[config.mk]
export PLATFORM = asap7
export DESIGN_NAME = softmax_exp_stream_flat
export DESIGN_NICKNAME = d
export VERILOG_FILES = /design/src/rtl/softmax_exp_stream_if.sv /design/src/rtl/softmax_exp_stream.sv /design/src/flat_wrapper.sv
export SDC_FILE = /design/constraint.sdc
export NUM_CORES = 2
export LEC_CHECK = 0
export ABC_CLOCK_PERIOD_IN_PS = 1145
export BUFFER_PORTS_ARGS = -buffer_cell BUFx2_ASAP7_75t_R
export CAP_MARGIN = 5
export CORE_ASPECT_RATIO = 1.2
export CORE_MARGIN = 3
export CORE_UTILIZATION = 60
export CORNER = TC
export CTS_CLUSTER_SIZE = 8
export DETAILED_ROUTE_END_ITERATION = 7
export PLACE_DENSITY = 0.79
export SLEW_MARGIN = 10
export SYNTH_ARGS = -nofsm -noshare
export SYNTH_HDL_FRONTEND = slang
export SYNTH_SLANG_ARGS = --single-unit
[constraint.sdc]
# times in ps, capacitances in fF
create_clock -name clk -period 1145 [get_ports clk]
set_input_delay 286.25 -clock clk [delete_from_list [all_inputs] [get_ports clk]]
set_output_delay 286.25 -clock clk [all_outputs]
set_load 2 [all_outputs]
[src/rtl/softmax_exp_stream_if.sv]
// Score input stream and exp/sum output stream of the softmax exponent stage.
interface softmax_exp_stream_if #(
   parameter int INT_W   = 5,
   parameter int FRAC_W  = 12,
   parameter int VEC_LEN = 8
) ();
   localparam int X_W   = INT_W + FRAC_W;
   localparam int OUT_W = 16;
   localparam int SUM_W = OUT_W + $clog2(VEC_LEN);

   logic             in_valid;
   logic             in_ready;
   logic [X_W-1:0]   in_data;
   logic             out_valid;
   logic             out_ready;
   logic [OUT_W-1:0] out_exp;
   logic             out_last;
   logic [SUM_W-1:0] out_sum;

   modport slave (
      input  in_valid, in_data, out_ready,
      output in_ready, out_valid, out_exp, out_last, out_sum
   );

   modport master (
      output in_valid, in_data, out_ready,
      input  in_ready, out_valid, out_exp, out_last, out_sum
   );
endinterface

[src/rtl/softmax_exp_stream.sv]
// Buffers one score vector, tracks its maximum, then streams exp(x - max) through a
// 4-stage LUT + Taylor pipeline with the running sum presented on the last beat.
module softmax_exp_stream #(
   parameter int INT_W   = 5,
   parameter int FRAC_W  = 12,
   parameter int VEC_LEN = 8
) (
   input logic clk,
   input logic rst,
   softmax_exp_stream_if.slave io_bus
);
   localparam int X_W   = INT_W + FRAC_W;
   localparam int D_W   = X_W + 1;
   localparam int N_W   = INT_W + 1;
   localparam int R_W   = FRAC_W - 4;
   localparam int OUT_W = 16;
   localparam int SUM_W = OUT_W + $clog2(VEC_LEN);
   localparam int IDX_W = $clog2(VEC_LEN);
   // T is built on a 2^16 scale; the residual r has FRAC_W fractional bits (needs 8 <= FRAC_W <= 16)
   localparam int SH_R  = 16 - FRAC_W;
   localparam int SH_SQ = 2 * FRAC_W - 15;
   localparam logic [IDX_W-1:0] LAST_IDX = IDX_W'(VEC_LEN - 1);

   function automatic logic [15:0] lut_int(input int unsigned k);
      case (k)
         0:       lut_int = 16'd65535;
         1:       lut_int = 16'd24109;
         2:       lut_int = 16'd8869;
         3:       lut_int = 16'd3263;
         4:       lut_int = 16'd1200;
         5:       lut_int = 16'd442;
         6:       lut_int = 16'd162;
         7:       lut_int = 16'd60;
         8:       lut_int = 16'd22;
         9:       lut_int = 16'd8;
         10:      lut_int = 16'd3;
         11:      lut_int = 16'd1;
         default: lut_int = 16'd0;
      endcase
   endfunction

   function automatic logic [15:0] lut_hi(input logic [3:0] j);
      case (j)
         4'd0:  lut_hi = 16'd65535;
         4'd1:  lut_hi = 16'd61565;
         4'd2:  lut_hi = 16'd57835;
         4'd3:  lut_hi = 16'd54331;
         4'd4:  lut_hi = 16'd51039;
         4'd5:  lut_hi = 16'd47947;
         4'd6:  lut_hi = 16'd45042;
         4'd7:  lut_hi = 16'd42313;
         4'd8:  lut_hi = 16'd39750;
         4'd9:  lut_hi = 16'd37341;
         4'd10: lut_hi = 16'd35079;
         4'd11: lut_hi = 16'd32954;
         4'd12: lut_hi = 16'd30957;
         4'd13: lut_hi = 16'd29081;
         4'd14: lut_hi = 16'd27319;
         4'd15: lut_hi = 16'd25664;
      endcase
   endfunction

   typedef enum logic [1:0] {LOAD, COMPUTE, DRAIN} state_t;

   state_t             r_state, w_state_next;
   logic [IDX_W-1:0]   r_wr_idx, r_rd_idx;
   logic [X_W-1:0]     r_max;
   logic [SUM_W-1:0]   r_acc;
   logic [X_W-1:0]     r_buf [VEC_LEN];
   logic [X_W-1:0]     r_s1_x;
   logic               r_s1_v, r_s1_last;
   logic               r_s2_v, r_s2_last, r_s2_one;
   logic [15:0]        r_s2_lint, r_s2_lhi;
   logic [R_W-1:0]     r_s2_r;
   logic [2*R_W-1:0]   r_s2_rsq;
   logic               r_s3_v, r_s3_last, r_s3_one;
   logic [15:0]        r_s3_p1, r_s3_t;
   logic               r_out_valid, r_out_last;
   logic [15:0]        r_out_exp;

   logic               w_in_ready, w_wr_en, w_issue, w_adv, w_out_hs;
   logic [D_W-1:0]     w_d, w_m;
   logic [N_W-1:0]     w_n;
   logic [FRAC_W-1:0]  w_f;
   logic [R_W-1:0]     w_r;
   logic [31:0]        w_t;
   logic [15:0]        w_p1, w_exp;

   // A held output beat freezes every stage and the issue counter together
   assign w_adv    = !r_out_valid || io_bus.out_ready;
   assign w_out_hs = r_out_valid && io_bus.out_ready;
   assign w_wr_en  = io_bus.in_valid && w_in_ready;

   always_comb begin
      w_state_next = r_state;
      w_in_ready   = 1'b0;
      w_issue      = 1'b0;
      case (r_state)
         LOAD: begin
            w_in_ready = !rst;
            if (io_bus.in_valid && w_in_ready && r_wr_idx == LAST_IDX)
               w_state_next = COMPUTE;
         end
         COMPUTE: begin
            w_issue = w_adv;
            if (w_adv && r_rd_idx == LAST_IDX)
               w_state_next = DRAIN;
         end
         DRAIN: begin
            if (w_out_hs && r_out_last)
               w_state_next = LOAD;
         end
         default: w_state_next = LOAD;
      endcase
   end

   always_ff @(posedge clk or posedge rst) begin
      if (rst) begin
         r_state  <= LOAD;
         r_wr_idx <= '0;
         r_rd_idx <= '0;
         r_max    <= '0;
         r_acc    <= '0;
      end else begin
         r_state <= w_state_next;
         if (w_wr_en) begin
            r_wr_idx <= (r_wr_idx == LAST_IDX) ? '0 : r_wr_idx + IDX_W'(1);
            if (r_wr_idx == '0 || $signed(io_bus.in_data) > $signed(r_max))
               r_max <= io_bus.in_data;
         end
         if (w_issue)
            r_rd_idx <= (r_rd_idx == LAST_IDX) ? '0 : r_rd_idx + IDX_W'(1);
         if (w_out_hs)
            r_acc <= r_out_last ? '0 : r_acc + SUM_W'(r_out_exp);
      end
   end

   always_ff @(posedge clk) begin
      if (w_wr_en)
         r_buf[r_wr_idx] <= io_bus.in_data;
      if (w_adv)
         r_s1_x <= r_buf[r_rd_idx];
   end

   assign w_d   = {r_s1_x[X_W-1], r_s1_x} - {r_max[X_W-1], r_max};
   assign w_m   = -w_d;
   assign w_n   = w_m[D_W-1:FRAC_W];
   assign w_f   = w_m[FRAC_W-1:0];
   assign w_r   = w_f[R_W-1:0];
   assign w_t   = 32'd65536 - (32'(r_s2_r) << SH_R) + (32'(r_s2_rsq) >> SH_SQ);
   assign w_p1  = 16'((32'(r_s2_lint) * 32'(r_s2_lhi)) >> 16);
   assign w_exp = 16'((32'(r_s3_p1) * 32'(r_s3_t)) >> 16);

   always_ff @(posedge clk or posedge rst) begin
      if (rst) begin
         r_s1_v      <= 1'b0;
         r_s1_last   <= 1'b0;
         r_s2_v      <= 1'b0;
         r_s2_last   <= 1'b0;
         r_s2_one    <= 1'b0;
         r_s2_lint   <= '0;
         r_s2_lhi    <= '0;
         r_s2_r      <= '0;
         r_s2_rsq    <= '0;
         r_s3_v      <= 1'b0;
         r_s3_last   <= 1'b0;
         r_s3_one    <= 1'b0;
         r_s3_p1     <= '0;
         r_s3_t      <= '0;
         r_out_valid <= 1'b0;
         r_out_last  <= 1'b0;
         r_out_exp   <= '0;
      end else if (w_adv) begin
         r_s1_v      <= w_issue;
         r_s1_last   <= w_issue && (r_rd_idx == LAST_IDX);
         r_s2_v      <= r_s1_v;
         r_s2_last   <= r_s1_last;
         // The vector maximum itself maps exactly to full scale instead of the LUT product
         r_s2_one    <= (w_m == '0);
         r_s2_lint   <= lut_int(32'(w_n));
         r_s2_lhi    <= lut_hi(w_f[FRAC_W-1:FRAC_W-4]);
         r_s2_r      <= w_r;
         r_s2_rsq    <= (2*R_W)'(w_r) * (2*R_W)'(w_r);
         r_s3_v      <= r_s2_v;
         r_s3_last   <= r_s2_last;
         r_s3_one    <= r_s2_one;
         r_s3_p1     <= w_p1;
         r_s3_t      <= (w_t > 32'd65535) ? 16'hFFFF : w_t[15:0];
         r_out_valid <= r_s3_v;
         r_out_last  <= r_s3_v && r_s3_last;
         r_out_exp   <= !r_s3_v ? '0 : (r_s3_one ? 16'hFFFF : w_exp);
      end
   end

   assign io_bus.in_ready  = w_in_ready;
   assign io_bus.out_valid = r_out_valid;
   assign io_bus.out_exp   = r_out_exp;
   assign io_bus.out_last  = r_out_last;
   assign io_bus.out_sum   = r_out_last ? r_acc + SUM_W'(r_out_exp) : '0;
endmodule
[src/flat_wrapper.sv]
// flat-port wrapper written by rule: the top's interface ports become plain ports
module softmax_exp_stream_flat 
#(
   parameter int INT_W   = 5,
   parameter int FRAC_W  = 12,
   parameter int VEC_LEN = 8
)
  (clk, rst, io_bus_in_valid, io_bus_in_data, io_bus_out_ready, io_bus_in_ready, io_bus_out_valid, io_bus_out_exp, io_bus_out_last, io_bus_out_sum);
  softmax_exp_stream_if #(.INT_W(INT_W), .FRAC_W(FRAC_W), .VEC_LEN(VEC_LEN)) io_bus_i ();
  input logic clk;
  input logic rst;
  input wire logic [$bits(io_bus_i.in_valid)-1:0] io_bus_in_valid;
  input wire logic [$bits(io_bus_i.in_data)-1:0] io_bus_in_data;
  input wire logic [$bits(io_bus_i.out_ready)-1:0] io_bus_out_ready;
  output wire logic [$bits(io_bus_i.in_ready)-1:0] io_bus_in_ready;
  output wire logic [$bits(io_bus_i.out_valid)-1:0] io_bus_out_valid;
  output wire logic [$bits(io_bus_i.out_exp)-1:0] io_bus_out_exp;
  output wire logic [$bits(io_bus_i.out_last)-1:0] io_bus_out_last;
  output wire logic [$bits(io_bus_i.out_sum)-1:0] io_bus_out_sum;
  assign io_bus_i.in_valid = io_bus_in_valid;
  assign io_bus_i.in_data = io_bus_in_data;
  assign io_bus_i.out_ready = io_bus_out_ready;
  assign io_bus_in_ready = io_bus_i.in_ready;
  assign io_bus_out_valid = io_bus_i.out_valid;
  assign io_bus_out_exp = io_bus_i.out_exp;
  assign io_bus_out_last = io_bus_i.out_last;
  assign io_bus_out_sum = io_bus_i.out_sum;
  softmax_exp_stream #(.INT_W(INT_W), .FRAC_W(FRAC_W), .VEC_LEN(VEC_LEN)) u_core (.clk(clk), .rst(rst), .io_bus(io_bus_i));
endmodule
==> parameters.txt <==
Parameter                              Value

Place
  Post-DP HPWL ... 7.333 mm
  PortBufs ... 58
  Routability-driven placement congestion ratio ... 0.6010
  Placed instance count ... 4379
  Instance area at placement ... 487.5 um^2

Die
  Die area ... 1182 um^2
  Starting density of the core ... 60.74%
  Io pins ... 59
  DIE WIDTH ... roughly 32 um
  Count of standard-cell rows ... 114
  Die Span Y ... 37.07 um
  Area of the core region ... slightly below 800 um^2

Global route
  Aggregate global-route resource usage ... 9.603%
  Number of global-route vias before repair ... about 31000
  M2 GRT Util ... 20.29%
  Largest net degree at the start of global routing ... 140
  M3 usage ... 22.56%
  GR M4 Demand/Resource ... 1.688%
  Wire length of the first global-routing pass ... 15.30 mm
  Overflow left after global routing ... 0
  GR peak layer ... M3

Synth
  Sequential fraction of the synthesis area ... between 20 and 25%
  Yosys top cell area share ... 16.16%
  Number of cells produced by synthesis ... 4095
  Post-Synthesis Cell Area ... 482.6 um^2
  Library cells used by synthesis ... 49
  Avg Inst Size Synth ... 0.1178 um^2
  Fraction of registers with async set or reset after synthesis ... 48.48%
  Commonest register cell after synthesis ... DFFHQNx1
  Total number of yosys warnings ... 1
  Library cell occupying the most area in the post-synthesis netlist ... FAx1
  Top cells by area in the synthesized netlist ... FAx1 (16%), DFFASRHQNx1 (11%), DFFHQNx1 (9.2%)
  Number of flip-flops and latches in the synthesized netlist ... a little under 300

Setup path
  CP endpoint kind ... output port
  Endpoint arrival time on the critical path ... roughly 830 ps
  Capturing point of the worst reg2reg path ... u_core.r_s2_rsq[13]
  Required time of the critical path ... ~860 ps
  Critical Setup Path Class ... flip-flop to output port
  Worst-path fanout max ... 4
  CP max-delay cell ... DFFASRHQNx1
  Buffers & Inverters on Critical Path ... 7
  Highest cell delay on the worst timing path ... approximately 63 ps
  Top cell by count, worst path ... MAJx2
  Worst R2R Setup Slack ... 147 ps
  Reg-to-Reg Start ... u_core.r_max[0]
  Category of the worst setup path launch point ... flip-flop
  Depth of the most critical reg-to-reg path ... 26
  Gate family responsible for the most delay along the worst path ... adder cells

Detailed routing
  Number of optimization iterations in the first detailed-route pass ... 4
  Number of vias after detailed routing ... 32620
  Detail-routed net length per standard cell ... 2.132 um
  DRT antenna net count ... 0
  Number of vias per cell ... 7.323
  Remaining routing DRC violations ... 0
  Total Wirelength ... 9.498 mm
  Detailed Route Iter0 Violations ... 837

Cells and area
  Post-route non-filler standard cell count ... 4454
  Fill cell total of the finished layout ... ~4300
  Syn-to-layout area delta ... 4.493%
  Sequential cell area ... 99.20 um^2
  Post-Route Utilization ... 63.47%
  Antenna diode count ... 0
  Post-layout instance area ... 504.2 um^2
  Proportion of layout cells with a drive suffix above 1 ... 28.12%
  Number of nets at the end of the flow ... 4547
  Area taken by multi-input logic gates ... 328.8 um^2

Worst hold path
  HP Start ... u_core.r_acc[1]
  Hold Crit Endpoint ... u_core.r_acc[1]
  Number of cells on the worst hold path ... 1
  Worst min-delay path category ... flip-flop to flip-flop

STA
  Portion of the clock cycle consumed by the worst path in the final layout ... 97.09%
  Worst clock skew on the final layout ... 11.87 ps
  Post-layout minimum cycle time ... 1112 ps
  Count of endpoints failing setup in the final report ... 0
  Final hold violations ... 0
  Setup repair after global routing missed its margin ... no
  Max-slew headroom at the worst pin ... 23.66%
  Max Slew Vio Count ... 0
  Slew at the pin closest to its max-slew limit ... 244.3 ps
  F_max ... 899.5 MHz
  Final sum of negative setup slack ... 0 ps

Clocking
  H-tree depth reported by CTS ... 2
  Clock-pin slew reported for the worst setup and hold paths after clock tree synthesis ... 11 ps
  Number of clock sinks ... 297
  Root buf cell ... BUFx8
  Clock tree from TritonCTS ... done
  Clock Latency Late Sink ... a little over 100 ps
  Total of hold buffers inserted after clock tree synthesis ... 0
  Number of CTS-inserted buffers ... 43
  Buffer levels on the longest clock path ... 3

Run status
  Result of the run ... finished, final reports clean

Job
  Number of maximum-capacitance violations ... 0
-- sequential cells by signal, indices dropped and copies added, names as in the netlist, 7 cells and up --
| register | cells |
|---|---|
| u_core.r_acc | 19 |
| u_core.r_s1_x | 17 |
| u_core.r_buf | 136 |
| u_core.r_s2_r | 7 |
| u_core.r_s2_lint | 14 |
| u_core.io_bus.out_exp | 16 |
| u_core.r_max | 17 |
| u_core.r_s3_t | 13 |
| u_core.r_s2_rsq | 8 |
| u_core.r_s3_p1 | 16 |
| u_core.r_s2_lhi | 16 |
-- metrics by stage --
step,hold WS [ps],worst slack (ps)
6_report,56.24,33.27
5_1_grt,58.22,4.001
4_1_cts,56.23,4.265
3_5_place_dp,56.46,59.49
3_3_place_gp,55.95,66.55
2_1_floorplan,54.76,53.20
-- cells in the mapped netlist (all sizes together) (5+ instances only) --
library cell / n
AO221: 22
AO22: 14
AND2: 86
NAND3: 5
OA21: 237
OA211: 117
AO32: 16
AND3: 65
DFFASRHQN: 144
MAJ: 89
OR4: 27
OA31: 6
OA22: 6
FA: 382
OAI21: 39
XNOR2: 208
OR2: 102
AOI211: 5
AOI21: 26
DFFHQN: 153
NOR3: 6
AOI22: 12
XOR2: 112
NOR2: 490
OA222: 6
NAND2: 317
AND4: 18
AO21: 162
BUF: 259
OR3: 117
INV: 808
OAI22: 16
-- layout by cell type (no fill, tap or decap), drive strengths merged, types with 144 or more instances in the layout --
master	instances
INV	810
XNOR2	208
AO21	162
OA21	237
DFFHQN	153
NAND2	317
DFFASRHQN	144
BUF	185
NOR2	490
FA	382
TIEHI	144
-- logic make-up (layout without fill, tap and decap cells) --
logic type	after synthesis	after routing	share of synthesized area [%]
DFF	297	297	20.56
buffers and inverters	1067	997	11.29
AOI/OAI and AO/OA	698	698	16.06
and+or+nand+nor	1241	1241	22.85
xor gates and xnor gates	320	320	10.65
other	1	144	0.009064
adders and majority gates	471	471	18.58
-- routing by layer --
layer  vias to the layer above  wire length, um
M1                       11830                -
M2                       18680             3034
M3                        1963             5334
M4                         151              954
M5                           0              175
M6                           0                0
M7                           -                0
-- area by class of cell --
cell class,count,area share [%]
Clock buffer,65,2.909
Clock inverter,4,0.2342
Inverter,808,7.029
Multi-Input combinational cell,2730,65.21
Sequential cell,297,19.67
Tap cell,286,1.654
Tie cell,144,1.249
Timing Repair Buffer,120,2.041
-- worst max-delay path by stage --
stage                                         from                  to  cells after the start
after global routing               u_core.r_acc[0]  io_bus_out_sum[18]                     26
after detailed placement  u_core.io_bus.out_exp[0]  io_bus_out_sum[18]                     26
after floorplan                                rst     io_bus_in_ready                      2
after CTS                          u_core.r_acc[0]  io_bus_out_sum[18]                     26
after global placement    u_core.io_bus.out_exp[0]  io_bus_out_sum[18]                     26
final                              u_core.r_acc[0]  io_bus_out_sum[18]                     26
-- what timing repair did --
action,CTS,global route
endpoints found under the setup margin,4,3
pin swaps,2,2
resized for setup,0,0
setup buffers,3,2
Power is not shown: default switching activity piles up to over one toggle a cycle in this logic, so the estimate is an artifact.
